--- config.mk ---
export PLATFORM = asap7
export DESIGN_NAME = fetch_queue_flat
export DESIGN_NICKNAME = d
export VERILOG_FILES = /design/src/rtl/fetch_queue_if.sv /design/src/rtl/fetch_queue.sv /design/src/flat_wrapper.sv
export SDC_FILE = /design/constraint.sdc
export NUM_CORES = 1
export LEC_CHECK = 0
export BUFFER_PORTS_ARGS = -buffer_cell BUFx2_ASAP7_75t_R
export CAP_MARGIN = 10
export CORE_ASPECT_RATIO = 1.25
export CORE_MARGIN = 0.75
export CORE_UTILIZATION = 50
export CORNER = WC
export DETAILED_ROUTE_END_ITERATION = 6
export PLACE_DENSITY = 0.79
export SLEW_MARGIN = 0
export SYNTH_ARGS = -nofsm -noshare
export SYNTH_HDL_FRONTEND = slang
export SYNTH_SLANG_ARGS = --single-unit
export TNS_END_PERCENT = 20
--- constraint.sdc ---
# times in ps, capacitances in fF
create_clock -name clk -period 480 [get_ports clk]
set_clock_uncertainty 15 [all_clocks]
set_input_delay 0 -clock clk [delete_from_list [all_inputs] [get_ports clk]]
set_output_delay 0 -clock clk [all_outputs]
set_load 0.5 [all_outputs]
--- src/rtl/fetch_queue_if.sv ---
// rtl/fetch_queue_if.sv - instruction memory and IF/ID handshake signals of the fetch queue
interface fetch_queue_if #(
  parameter int ADDR_W = 6
);
  logic [ADDR_W-1:0] imem_addr;
  logic [31:0]       imem_rdata;
  logic              out_valid;
  logic [31:0]       out_pc;
  logic [31:0]       out_inst;
  logic              out_ready;

  modport master (
    output imem_addr,
    input  imem_rdata,
    output out_valid,
    output out_pc,
    output out_inst,
    input  out_ready
  );

  modport slave (
    input  imem_addr,
    output imem_rdata,
    input  out_valid,
    input  out_pc,
    input  out_inst,
    output out_ready
  );
endinterface

--- src/rtl/fetch_queue.sv ---
// rtl/fetch_queue.sv - fetch PC owner and prefetch queue of {pc, inst} feeding IF/ID
module fetch_queue #(
  parameter int          DEPTH    = 4,
  parameter logic [31:0] PC_RESET = 32'h0000_0000,
  parameter int          ADDR_W   = 6,
  parameter logic [31:0] NOP      = 32'h0000_0013
) (
  input  logic                     clk,
  input  logic                     rst,
  input  logic                     redirect,
  input  logic [31:0]              redirect_pc,
  output logic [31:0]              fetch_pc,
  output logic [$clog2(DEPTH):0]   count,
  fetch_queue_if.master            bus
);
  localparam int PTR_W = $clog2(DEPTH);
  localparam int CNT_W = PTR_W + 1;

  logic [31:0]      r_pc_mem   [DEPTH];
  logic [31:0]      r_inst_mem [DEPTH];
  logic [PTR_W-1:0] r_wptr;
  logic [PTR_W-1:0] r_rptr;
  logic [CNT_W-1:0] r_count;
  logic [31:0]      r_fetch_pc;

  logic w_valid;
  logic w_full;
  logic w_pop;
  logic w_push;

  assign w_valid = (r_count != '0);
  assign w_full  = (r_count == CNT_W'(DEPTH));
  assign w_pop   = w_valid & bus.out_ready;
  // A full queue still accepts a fetch when the head leaves in the same cycle.
  assign w_push  = ~redirect & (~w_full | w_pop);

  always_ff @(posedge clk or negedge rst) begin
    if (!rst) begin
      r_wptr     <= '0;
      r_rptr     <= '0;
      r_count    <= '0;
      r_fetch_pc <= PC_RESET;
    end else if (redirect) begin
      r_wptr     <= '0;
      r_rptr     <= '0;
      r_count    <= '0;
      r_fetch_pc <= redirect_pc;
    end else begin
      if (w_pop) begin
        r_rptr <= r_rptr + 1'b1;
      end
      if (w_push) begin
        r_wptr     <= r_wptr + 1'b1;
        r_fetch_pc <= r_fetch_pc + 32'd4;
      end
      if (w_push && !w_pop) begin
        r_count <= r_count + 1'b1;
      end else if (w_pop && !w_push) begin
        r_count <= r_count - 1'b1;
      end
    end
  end

  // Storage needs no reset: nothing is read unless count marks it occupied.
  always_ff @(posedge clk) begin
    if (w_push) begin
      r_pc_mem[r_wptr]   <= r_fetch_pc;
      r_inst_mem[r_wptr] <= bus.imem_rdata;
    end
  end

  assign bus.imem_addr = r_fetch_pc[ADDR_W+1:2];
  assign bus.out_valid = w_valid;
  assign bus.out_pc    = w_valid ? r_pc_mem[r_rptr]   : 32'h0;
  assign bus.out_inst  = w_valid ? r_inst_mem[r_rptr] : NOP;
  assign fetch_pc      = r_fetch_pc;
  assign count         = r_count;
endmodule

--- src/flat_wrapper.sv ---
// flat-port wrapper written by rule: the top's interface ports become plain ports
module fetch_queue_flat 
#(
  parameter int          DEPTH    = 4,
  parameter logic [31:0] PC_RESET = 32'h0000_0000,
  parameter int          ADDR_W   = 6,
  parameter logic [31:0] NOP      = 32'h0000_0013
)
  (clk, rst, redirect, redirect_pc, fetch_pc, count, bus_imem_addr, bus_imem_rdata, bus_out_valid, bus_out_pc, bus_out_inst, bus_out_ready);
  fetch_queue_if #(.ADDR_W(ADDR_W)) bus_i ();
  input  logic clk;
  input  logic rst;
  input  logic redirect;
  input  logic [31:0] redirect_pc;
  output logic [31:0] fetch_pc;
  output logic [$clog2(DEPTH):0] count;
  output wire logic [$bits(bus_i.imem_addr)-1:0] bus_imem_addr;
  input wire logic [$bits(bus_i.imem_rdata)-1:0] bus_imem_rdata;
  output wire logic [$bits(bus_i.out_valid)-1:0] bus_out_valid;
  output wire logic [$bits(bus_i.out_pc)-1:0] bus_out_pc;
  output wire logic [$bits(bus_i.out_inst)-1:0] bus_out_inst;
  input wire logic [$bits(bus_i.out_ready)-1:0] bus_out_ready;
  assign bus_imem_addr = bus_i.imem_addr;
  assign bus_i.imem_rdata = bus_imem_rdata;
  assign bus_out_valid = bus_i.out_valid;
  assign bus_out_pc = bus_i.out_pc;
  assign bus_out_inst = bus_i.out_inst;
  assign bus_i.out_ready = bus_out_ready;
  fetch_queue #(.DEPTH(DEPTH), .PC_RESET(PC_RESET), .ADDR_W(ADDR_W), .NOP(NOP)) u_core (.clk(clk), .rst(rst), .redirect(redirect), .redirect_pc(redirect_pc), .fetch_pc(fetch_pc), .count(count), .bus(bus_i));
endmodule
==> results of run 1 <==
[layout by cell type (no fill, tap or decap), drive strengths merged]
cell type and instances:
OA21 195, NAND2 262, CKINVDC 1, TIEHI 39
OR5 6, OAI22 1, AND3 11, INV 177
OR4 20, AO31 2, OA211 133, AND2 86
AO222 2, AND4 5, AO21 154, DFFHQN 256
BUF 598, OR3 25, AO22 3, OR2 3
NOR3 3, OAI21 7, XNOR2 17, DFFASRHQN 39
AO221 1, NOR2 66
[power breakdown]
part | leakage, uW | internal, uW | switching [uW]
combinational | 2.05 | 350 | 250
clock | 0.156 | 239 | 208
sequential | 0.886 | 815 | 84.7
total | 3.09 | 1400 | 542
[layer usage]
| metal | track usage [%] | vias up | part of all wire [%] |
|---|---|---|---|
| M1 | - | 6217 | - |
| M2 | 27.2 | 8733 | 35 |
| M3 | 26.4 | 1121 | 52 |
| M4 | 2.29 | 131 | 11 |
| M5 | 1.90 | 0 | 1.9 |
| M6 | 0 | 0 | 0 |
| M7 | 0 | - | 0 |
[synth_stat cells]
master,instances
AND2x2_ASAP7_75t_R,86
AND3x1_ASAP7_75t_R,11
AND4x1_ASAP7_75t_R,5
AO21x1_ASAP7_75t_R,154
AO221x1_ASAP7_75t_R,1
AO222x2_ASAP7_75t_R,2
AO22x1_ASAP7_75t_R,3
AO31x2_ASAP7_75t_R,2
BUFx2_ASAP7_75t_R,122
BUFx3_ASAP7_75t_R,12
BUFx4f_ASAP7_75t_R,1
BUFx6f_ASAP7_75t_R,4
DFFASRHQNx1_ASAP7_75t_R,39
DFFHQNx1_ASAP7_75t_R,256
INVx1_ASAP7_75t_R,171
NAND2x1_ASAP7_75t_R,262
NOR2x1_ASAP7_75t_R,66
NOR3x1_ASAP7_75t_R,3
OA211x2_ASAP7_75t_R,133
OA21x2_ASAP7_75t_R,195
OAI21x1_ASAP7_75t_R,7
OAI22x1_ASAP7_75t_R,1
OR2x2_ASAP7_75t_R,3
OR3x1_ASAP7_75t_R,25
OR4x1_ASAP7_75t_R,20
OR5x1_ASAP7_75t_R,6
TIEHIx1_ASAP7_75t_R,1
XNOR2x1_ASAP7_75t_R,3
XNOR2x2_ASAP7_75t_R,14
[kinds of logic after synthesis]
family | share of synthesized area (%)
AOI/OAI and AO/OA | 25.0
xor gates and xnor gates | 1.35
buffers and inverters | 8.84
DFF | 43.6
other | 0.0213
and+or+nand+nor | 21.2
[tightest hold or removal path: cells and delay by family]
family          cells  cell delay (ps)
buf+inv             5              133
compound gates      1               32
[area by class of cell]
cell class,instances,area share [%]
Tap cell,166,1.88
Multi-Input combinational cell,1002,38.0
Timing Repair inverter,1,0.0227
Timing Repair Buffer,572,18.7
Inverter,171,2.95
Clock inverter,6,0.312
Tie cell,39,0.664
Clock buffer,26,2.67
Sequential cell,295,34.8
[per-stage QoR]
step                      hold slack [ps]  total power (uW)  TNS [ps]  cells  instance area [um2]
after floorplan                     -43.2              1340         0   1646                  207
after global placement               18.9              1430         0   1921                  220
after detailed placement             20.2              1440         0   1921                  220
after CTS                          0.0853              1930      -392   2271                  255
after global routing                0.903              2010     -1499   2278                  257
final                                4.02              1950      -442   2278                  257
[worst paths after layout]
path | from | end | cells after the start
worst min-delay path | bus_imem_rdata[28] | u_core.r_inst_mem[0][28] | 6
worst max-delay path | u_core.r_rptr[0] | bus_out_inst[4] | 7
min in group asynchronous | rst | u_core.fetch_pc[4] | 7
max in group asynchronous | rst | u_core.fetch_pc[0] | 7
worst max register to register | u_core.fetch_pc[8] | u_core.fetch_pc[16] | 6
worst min register to register | u_core.r_inst_mem[3][7] | u_core.r_inst_mem[3][7] | 2
[flip-flops by register name, summed over array words and instances (netlist names)]
signal,flops
u_core.count,3
u_core.r_pc_mem,128
u_core.r_rptr,2
u_core.r_inst_mem,128
u_core.fetch_pc,32
u_core.r_wptr,2
[timing repair]
action | in CTS | in global routing
setup buffers | 12 | 1
cloned | 14 | 8
hold buffers | 292 | 0
hold endpoints to repair | 206 | 0
resized for setup | 79 | 38
setup endpoints to repair | 64 | 120
pin swaps | 6 | 6
==> key figures, run 1 <==
Setup path
  – Data arrival at the endpoint of the critical path: 476 ps
  – Crit-path max FO: 6
  – Worst Setup Path Type: register to primary output
  – Worst-path cell chain: BUFx6f > BUFx12f > BUFx12f > NAND2x1 > OA211x2 > OR3x1 > BUFx3
  – Most repeated library cell on the critical path: BUFx12f_ASAP7_75t_R
  – Critical Path Max Stage Delay: 97 ps
  – Endpoint type of the worst setup path: primary output
  – Slowest library cell on the worst path: DFFASRHQNx1_ASAP7_75t_R
  – Required @ worst endpoint: 465 ps
  – Reg2Reg Setup Slack: 6 ps
  – Critical path buffer and inverter count: 4
  – Top cell family by delay on the critical path: buffers and inverters
  – Startpoint Class: register

Die
  – Initial cell density of the core: 50.6%
  – Die boundary width: 19.6 um
  – Top-Level Pins: 174
  – Full die area: 473 um2
  – Vertical die dimension: 24.1 um
  – Number of placement rows: 83
  – Std-Cell Core Area: 405 um2

Clock tree
  – CTS tree: done
  – Clock latency of the later-clocked register in the worst-skew pair: 128 ps
  – Root Buffer: BUFx8_ASAP7_75t_R
  – Clk pin slew, worst setup/hold paths: 26 ps
  – CTS Buf Count: 18
  – Clock Sink Count: 295
  – Maximum level of the CTS H-tree: 1
  – Buffers from clock root to sink, at most: 3

Global routing
  – GRT Overall Usage: 12.0%
  – Wire length of the first global-routing pass: 7500 um
  – Maximum number of pins on one net before global-route repair: 55
  – Via count of the first global-routing pass: 15100
  – Final global-route overflow total: 0

Synthesis
  – Number of instances in the synthesized netlist: 1608
  – Mapped cell area: 205 um2
  – Yosys top cell by area: DFFHQNx1_ASAP7_75t_R
  – Register area share after synthesis: 43.6%
  – Leading post-synthesis cells by cell area: DFFHQNx1_ASAP7_75t_R, NAND2x1_ASAP7_75t_R, OA21x2_ASAP7_75t_R
  – Total of flip-flops plus latches after synthesis: 295
  – Count of different cell masters after synthesis: 29
  – Synth Warn #: 1
  – Share of Yosys cell area claimed by the top area cell type: 36.4%
  – Avg Cell Area, Syn: 0.127 um2

Final layout
  – Number of nets in the finished design: 2168
  – Layout cell share with drive strength beyond 1: 49.6%
  – Layout fillers: 1771
  – Sequential Area: 89.4 um2
  – Growth of design area from synthesis to finish: 25.3%
  – N_diodes: 0
  – Core occupancy in the finished layout: 63.4%
  – Multi-input combinational cell area: 97.6 um2

Timing
  – Maximum clock rate: 2040 MHz
  – Final Critical Period: 491 ps
  – Share of the clock period used by the worst path after layout: 102%
  – Post-route worst setup slack: -11.3 ps
  – Max-slew violation count: 0
  – Hold Vio Cnt, Final: 0
  – Setup repair after global routing missed its margin: yes
  – Finish-stage setup viols: 63
  – Transition at the pin with the smallest max-transition slack: 209 ps
  – Worst slew margin: 34.5%

Drt
  – Vias: 16200
  – Routed wire length on M4: 538 um
  – First DRT Iteration DRCs: 342
  – Final routed wire length divided by cell count: 2.13 um
  – Post-route DRC violation count: 0
  – Sum of routed wire segments on M2: 1710 um
  – Vias per std cell: 7.11
  – Number of routed nets with antenna violations: 0
  – Number of detailed-route iterations in the first pass: 4
  – M3 wire length: 2510 um
  – Wire length reported by the detailed router: 4860 um

Power
  – Areal power density over the cells: 7590 mW/mm2
  – Peak supply drop: 4.20 mV
  – Leakage power figure: 3.09 uW

Place
  – Pre-CTS worst setup slack: 17.8 ps
  – Final HPWL DP: 2770 um
  – Placer's final routability congestion estimate: 0.591
  – Count of input and output buffers: 173

Flow run
  – Max capacitance violation total: 0

Min path
  – Kind of path behind the tightest hold check: input pin to register

Status
  – Failing checks: negative setup slack
  – Run status: finished with violations
Note: power is estimated with default switching activity, not from simulation.
==> run 2, diff against run 1 <==
--- a/constraint.sdc
+++ b/constraint.sdc
@@ -4,3 +4,3 @@
 set_input_delay 0 -clock clk [delete_from_list [all_inputs] [get_ports clk]]
 set_output_delay 0 -clock clk [all_outputs]
-set_load 0.5 [all_outputs]
+set_load 1 [all_outputs]
==> key figures, run 2 (same netlist as run 1, synthesis figures left out) <==
Status
  – Run status: finished with violations
  – Failing checks: negative setup slack

Final layout
  – Non-filler instance count after layout: 2280 (+0.088%)
  – Top library cells by usage in the layout, fill and taps aside: BUFx2_ASAP7_75t_R, NAND2x1_ASAP7_75t_R, DFFHQNx1_ASAP7_75t_R, OA21x2_ASAP7_75t_R, INVx1_ASAP7_75t_R
  – Growth of design area from synthesis to finish: 25.0%
  – N_diodes: 0 (unchanged)
  – Number of nets in the finished design: 2172 (+0.18%)
  – Core occupancy in the finished layout: 63.2% (-0.16 points)
  – Layout cell share with drive strength beyond 1: 49.5% (-0.094 points)
  – Design area: 256 um2 (-0.25%)
  – Most common library cell in the layout ignoring fill and taps: BUFx2_ASAP7_75t_R

Die
  – Vertical die dimension: 24.1 um (unchanged)
  – Number of placement rows: 83 (unchanged)
  – Initial cell density of the core: 50.6% (unchanged)
  – Top-Level Pins: 174 (unchanged)
  – Die boundary width: 19.6 um (unchanged)
  – Full die area: 473 um2 (unchanged)
  – Std-Cell Core Area: 405 um2 (unchanged)

Setup path
  – Top cell family by delay on the critical path: buffers and inverters
  – Startpoint Class: register
  – Critical Path Max Stage Delay: 95 ps (-2 ps)
  – Critical path buffer and inverter count: 4 (unchanged)
  – Crit-path max FO: 17 (+11)
  – Slowest library cell on the worst path: DFFASRHQNx1_ASAP7_75t_R
  – Worst-path cell chain: BUFx6f > BUFx12f > BUFx6f > NAND2x1 > OA211x2 > OA21x2 > BUFx2
  – Worst Setup Path Type: register to primary output
  – Endpoint type of the worst setup path: primary output
  – Most repeated library cell on the critical path: BUFx6f_ASAP7_75t_R
  – WP depth: 7 (unchanged)
  – R2r worst-path depth: 8 (+2)
  – Required @ worst endpoint: 465 ps (about the same)
  – Data arrival at the endpoint of the critical path: 475 ps (about the same)

Clock tree
  – Clock latency of the later-clocked register in the worst-skew pair: 121 ps (-7 ps)
  – Maximum level of the CTS H-tree: 1 (unchanged)
  – Root Buffer: BUFx8_ASAP7_75t_R
  – CTS Buf Count: 17 (-1)
  – Clock Sink Count: 295 (unchanged)
  – CTS tree: done
  – Clk pin slew, worst setup/hold paths: 24 ps (-2 ps)
  – Buffers from clock root to sink, at most: 3 (unchanged)

Flow run
  – Max capacitance violation total: 0 (unchanged)

Drt
  – Final routed wire length divided by cell count: 2.11 um (-0.85%)
  – Number of routed nets with antenna violations: 0 (unchanged)
  – Vias per std cell: 7.05 (-0.89%)
  – Post-route DRC violation count: 0 (unchanged)
  – Vias: 16100 (-0.80%)
  – First DRT Iteration DRCs: 350 (+2.3%)
  – Number of detailed-route iterations in the first pass: 4 (unchanged)
  – Wire length reported by the detailed router: 4820 um (-0.76%)

Timing
  – Max-slew violation count: 0 (unchanged)
  – Finish-stage setup viols: 23 (-63%)
  – Worst slew margin: 41.9% (+7.3 points)
  – Hold Worst Slack: 3.59 ps (-0.427 ps)
  – Transition at the pin with the smallest max-transition slack: 186 ps (-23.4 ps)
  – Share of the clock period used by the worst path after layout: 102% (-0.28 points)
  – Final Critical Period: 490 ps (-1.33 ps)
  – Maximum clock rate: 2040 MHz (+0.27%)
  – Post-route worst setup slack: -9.93 ps (+1.33 ps)
  – Hold Vio Cnt, Final: 0 (unchanged)
  – Setup repair after global routing missed its margin: yes

Place
  – Cell count after placement: 1922 (+0.052%)
  – Final HPWL DP: 2800 um (+1.1%)
  – Placer's final routability congestion estimate: 0.590 (-0.20%)
  – Pre-CTS worst setup slack: 18.0 ps (+0.228 ps)
  – Area post-placement: 221 um2 (+0.12%)
  – Count of input and output buffers: 173 (unchanged)

Power
  – Areal power density over the cells: 7460 mW/mm2 (-1.7%)
  – Internal Pwr Total: 1370 uW (-2.6%)
  – Clock group share of total power: 20.8% (-2.1 points)
  – Peak supply drop: 3.97 mV (-5.7%)
  – Leakage power figure: 3.08 uW (-0.42%)
  – Switching Share: 28.3% (+0.52 points)
  – Sw power: 542 uW (about the same)
  – Combinational group share of total power: 32.1% (+1.2 points)
  – Fraction of power consumed by sequential logic: 47.1% (+0.9 points)

Min path
  – Kind of path behind the tightest hold check: input pin to asynchronous set/reset pin

Global routing
  – GRT Overall Usage: 12.1% (+0.16 points)
  – Maximum number of pins on one net before global-route repair: 55 (unchanged)
  – Via count of the first global-routing pass: 15400 (+1.4%)
  – Final global-route overflow total: 0 (unchanged)
  – Wire length of the first global-routing pass: 7550 um (+0.71%)
==> run 2: metal layers <==
layer	GRT usage [%]	wire length, um	share of wire (%)	vias up
M1	-	-	-	6221
M2	27.1	1700	35	8642
M3	26.9	2470	51	1070
M4	2.35	531	11	139
M5	2.18	113	2.3	0
M6	0	0	0	0
M7	0	0	0	-
==> run 2: worst register-to-register path: stages (launching register included) <==
cell and delay, ps:
DFFASRHQNx1_ASAP7_75t_R 95, BUFx2_ASAP7_75t_R 43, INVx1_ASAP7_75t_R 19, OR4x1_ASAP7_75t_R 43, AND4x1_ASAP7_75t_R 64, BUFx5_ASAP7_75t_R 75
NOR2x1_ASAP7_75t_R 45, AO21x1_ASAP7_75t_R 37, BUFx2_ASAP7_75t_R 29
==> run 2: area by class of cell <==
class	instances	area [um2]
Timing Repair inverter	1	0.0583
Timing Repair Buffer	577	48.7
Tie cell	39	1.71
Clock buffer	23	5.72
Multi-Input combinational cell	1002	97.4
Sequential cell	295	89.4
Fill cell	1857	149
Inverter	171	7.57
Tap cell	166	4.84
Clock inverter	6	0.802
==> run 2: timing repair <==
| action | 4_1_cts | 5_1_grt |
|---|---|---|
| setup buffers | 10 | 0 |
| pin swaps | 6 | 7 |
| setup endpoints to repair | 64 | 83 |
| gates cloned | 21 | 1 |
| hold buffers | 297 | 0 |
| endpoints found under the hold margin | 196 | 0 |
| resized for setup | 96 | 16 |
==> run 2: per-stage QoR <==
stage                     TNS (ps)  power, uW
final                         -103       1910
after global routing         -1022       1970
after CTS                     -244       1910
after detailed placement         0       1450
after global placement           0       1440
after floorplan                  0       1350
==> run 2: power groups by stage <==
| stage | clock network (uW) | logic, uW | registers (uW) |
|---|---|---|---|
| final | 399 | 613 | 900 |
| after global routing | 416 | 643 | 908 |
| after CTS | 401 | 605 | 900 |
| after detailed placement | 0 | 534 | 916 |
| after global placement | 0 | 526 | 915 |
| after floorplan | 0 | 440 | 911 |
==> run 2: worst paths after layout <==
check | slack, ps | to | start
worst min register to register | 82 | u_core.r_inst_mem[1][0] | u_core.r_inst_mem[1][0]
worst min-delay path | 4 | u_core.fetch_pc[24] | rst
min in group clk | 9 | u_core.r_inst_mem[2][3] | bus_imem_rdata[3]
max in group asynchronous | 309 | u_core.count[0] | rst
worst max register to register | 10 | u_core.r_inst_mem[2][7] | u_core.count[1]
worst max-delay path | -10 | bus_out_pc[0] | u_core.r_rptr[0]
==> run 3, diff against run 2 <==
PLACE_DENSITY = 0.71   (was 0.79)
==> key figures, run 3 (same netlist as run 1, synthesis figures left out) <==
Timing
  – Finish-stage setup viols: 0 (-100%)
  – Worst slew margin: 37.4% (-4.5 points)
  – Maximum clock rate: 2080 MHz (+2.1%)
  – Post-route worst setup slack: 0.242 ps (+10.2 ps)
  – Hold Vio Cnt, Final: 0 (unchanged)
  – Transition at the pin with the smallest max-transition slack: 200 ps (+14.3 ps)
  – Share of the clock period used by the worst path after layout: 99.9% (-2.1 points)
  – Summed negative setup slack over all endpoints: 0 ps (+103 ps)
  – Final Critical Period: 480 ps (-10.2 ps)
  – Max-slew violation count: 0 (unchanged)
  – Setup repair after global routing missed its margin: yes

Place
  – Count of input and output buffers: 173 (unchanged)
  – Placer's final routability congestion estimate: 0.589 (-0.20%)
  – Final HPWL DP: 2780 um (-0.65%)
  – Area post-placement: 221 um2 (+0.20%)
  – Pre-CTS worst setup slack: 15.5 ps (-2.46 ps)

Setup path
  – Crit-path max FO: 14 (-3)
  – Worst Setup Path Type: register to primary output
  – Worst-path cell chain: BUFx6f > BUFx12f > BUFx12f > NAND2x1 > OA211x2 > OA21x2 > BUFx2
  – Required @ worst endpoint: 465 ps (about the same)
  – End point of the critical path: bus_out_inst[13]
  – R2r worst-path depth: 6 (-2)
  – Startpoint Class: register
  – Most repeated library cell on the critical path: BUFx12f_ASAP7_75t_R
  – WP depth: 7 (unchanged)
  – Data arrival at the endpoint of the critical path: 465 ps (-10 ps)
  – Launch point of the worst path: u_core.r_rptr[0]
  – Source of the worst register-to-register timing path: u_core.fetch_pc[9]
  – Reg2Reg Setup Slack: 2 ps (-7 ps)
  – Critical path buffer and inverter count: 4 (unchanged)
  – Endpoint type of the worst setup path: primary output
  – Worst reg2reg endpoint: u_core.fetch_pc[16]
  – Critical Path Max Stage Delay: 87 ps (-8 ps)
  – Slowest library cell on the worst path: DFFASRHQNx1_ASAP7_75t_R
  – Top cell family by delay on the critical path: buffers and inverters

Die
  – Die boundary width: 19.6 um (unchanged)
  – Full die area: 473 um2 (unchanged)
  – Top-Level Pins: 174 (unchanged)
  – Std-Cell Core Area: 405 um2 (unchanged)
  – Initial cell density of the core: 50.6% (unchanged)
  – Number of placement rows: 83 (unchanged)
  – Vertical die dimension: 24.1 um (unchanged)

Final layout
  – Most common library cell in the layout ignoring fill and taps: BUFx2_ASAP7_75t_R
  – Top library cells by usage in the layout, fill and taps aside: BUFx2_ASAP7_75t_R, DFFHQNx1_ASAP7_75t_R, NAND2x1_ASAP7_75t_R, OA21x2_ASAP7_75t_R, INVx1_ASAP7_75t_R
  – Layout cell share with drive strength beyond 1: 50.2% (+0.71 points)
  – Number of nets in the finished design: 2172 (unchanged)
  – Growth of design area from synthesis to finish: 26.2%
  – N_diodes: 0 (unchanged)
  – Design area: 259 um2 (+0.94%)
  – Layout fillers: 2111 (+14%)

Clock tree
  – Buffers from clock root to sink, at most: 3 (unchanged)
  – Root Buffer: BUFx8_ASAP7_75t_R
  – Maximum level of the CTS H-tree: 1 (unchanged)
  – CTS tree: done
  – Clock latency of the later-clocked register in the worst-skew pair: 124 ps (+3 ps)
  – CTS Buf Count: 18 (+1)
  – Clk pin slew, worst setup/hold paths: 23 ps (about the same)
  – Clock Sink Count: 295 (unchanged)

Global routing
  – Final global-route overflow total: 0 (unchanged)
  – Via count of the first global-routing pass: 15000 (-2.7%)
  – GRT Overall Usage: 12.0% (-0.17 points)
  – Maximum number of pins on one net before global-route repair: 47 (-15%)
  – Wire length of the first global-routing pass: 7460 um (-1.2%)

Drt
  – First DRT Iteration DRCs: 349 (-0.29%)
  – Wire length reported by the detailed router: 4770 um (-1.1%)
  – Vias: 16100 (-0.075%)
  – Post-route DRC violation count: 0 (unchanged)
  – Number of detailed-route iterations in the first pass: 4 (unchanged)
  – Final routed wire length divided by cell count: 2.09 um (-1.2%)
  – Number of routed nets with antenna violations: 0 (unchanged)
  – Vias per std cell: 7.04 (-0.16%)

Min path
  – Kind of path behind the tightest hold check: input pin to register

Power
  – Areal power density over the cells: 7540 mW/mm2 (+0.97%)
  – Peak supply drop: 3.14 mV (-21%)
  – Leakage power figure: 3.14 uW (+2.1%)

Flow run
  – Max capacitance violation total: 0 (unchanged)

Status
  – Run status: finished clean
-- run 3: routing by layer --
layer	GRT usage (%)	wire length [um]
M2	27.5	1780
M5	2.22	111
M6	0	0
M7	0	0
M4	1.83	440
M3	26.3	2430
-- run 3: where the power goes --
group | leakage, uW | internal, uW | switching (uW)
registers | 0.886 | 816 | 85.8
clock network | 0.150 | 232 | 202
logic | 2.11 | 357 | 254
total | 3.14 | 1400 | 542
-- run 3: through the flow --
| step | utilization [%] | instances | total power [uW] | hold slack, ps |
|---|---|---|---|---|
| floorplan | - | 1646 | 1350 | -43.2 |
| CTS | 63.3 | 2277 | 1940 | 0.334 |
| global route | 63.8 | 2282 | 2010 | 1.91 |
| detailed placement | 54.6 | 1930 | 1450 | 20.2 |
| finish | 63.8 | 2282 | 1950 | 4.72 |
| global placement | 54.6 | 1930 | 1440 | 20.0 |
-- run 3: worst min-delay path by stage --
stage	start	to	slack, ps	depth (start not counted)
3_5_place_dp	redirect_pc[20]	u_core.fetch_pc[20]	20	3
6_report	bus_imem_rdata[3]	u_core.r_inst_mem[0][3]	5	6
2_1_floorplan	rst	u_core.count[0]	-43	0
4_1_cts	bus_imem_rdata[15]	u_core.r_inst_mem[0][15]	0.3	6
3_3_place_gp	redirect_pc[20]	u_core.fetch_pc[20]	20	3
5_1_grt	bus_imem_rdata[3]	u_core.r_inst_mem[0][3]	2	6
-- run 3: final cells by class --
cell class                      instances  area [um2]  share of cell area, %
Clock inverter                          5       0.642                  0.248
Tap cell                              166        4.84                   1.87
Inverter                              171        7.64                   2.95
Clock buffer                           27        6.77                   2.62
Timing Repair inverter                  2       0.146                 0.0564
Tie cell                               39        1.71                  0.660
Sequential cell                       295        89.4                   34.6
Timing Repair Buffer                  575        49.2                   19.0
Multi-Input combinational cell       1002        98.2                   38.0
-- run 3: tightest hold or removal path, cell delays in order --
cell and delay [ps]:
BUFx2_ASAP7_75t_R 23, BUFx2_ASAP7_75t_R 26, BUFx2_ASAP7_75t_R 26, BUFx2_ASAP7_75t_R 26, BUFx2_ASAP7_75t_R 30, AO21x1_ASAP7_75t_R 32
-- run 3: what timing repair did --
action                                  in CTS  in global routing
setup buffers                               12                  3
gates resized for setup                    108                 46
cloned                                      19                  2
hold buffers                               284                  0
endpoints found under the setup margin      65                134
hold endpoints to repair                   207                  0
pin swaps                                    8                 25
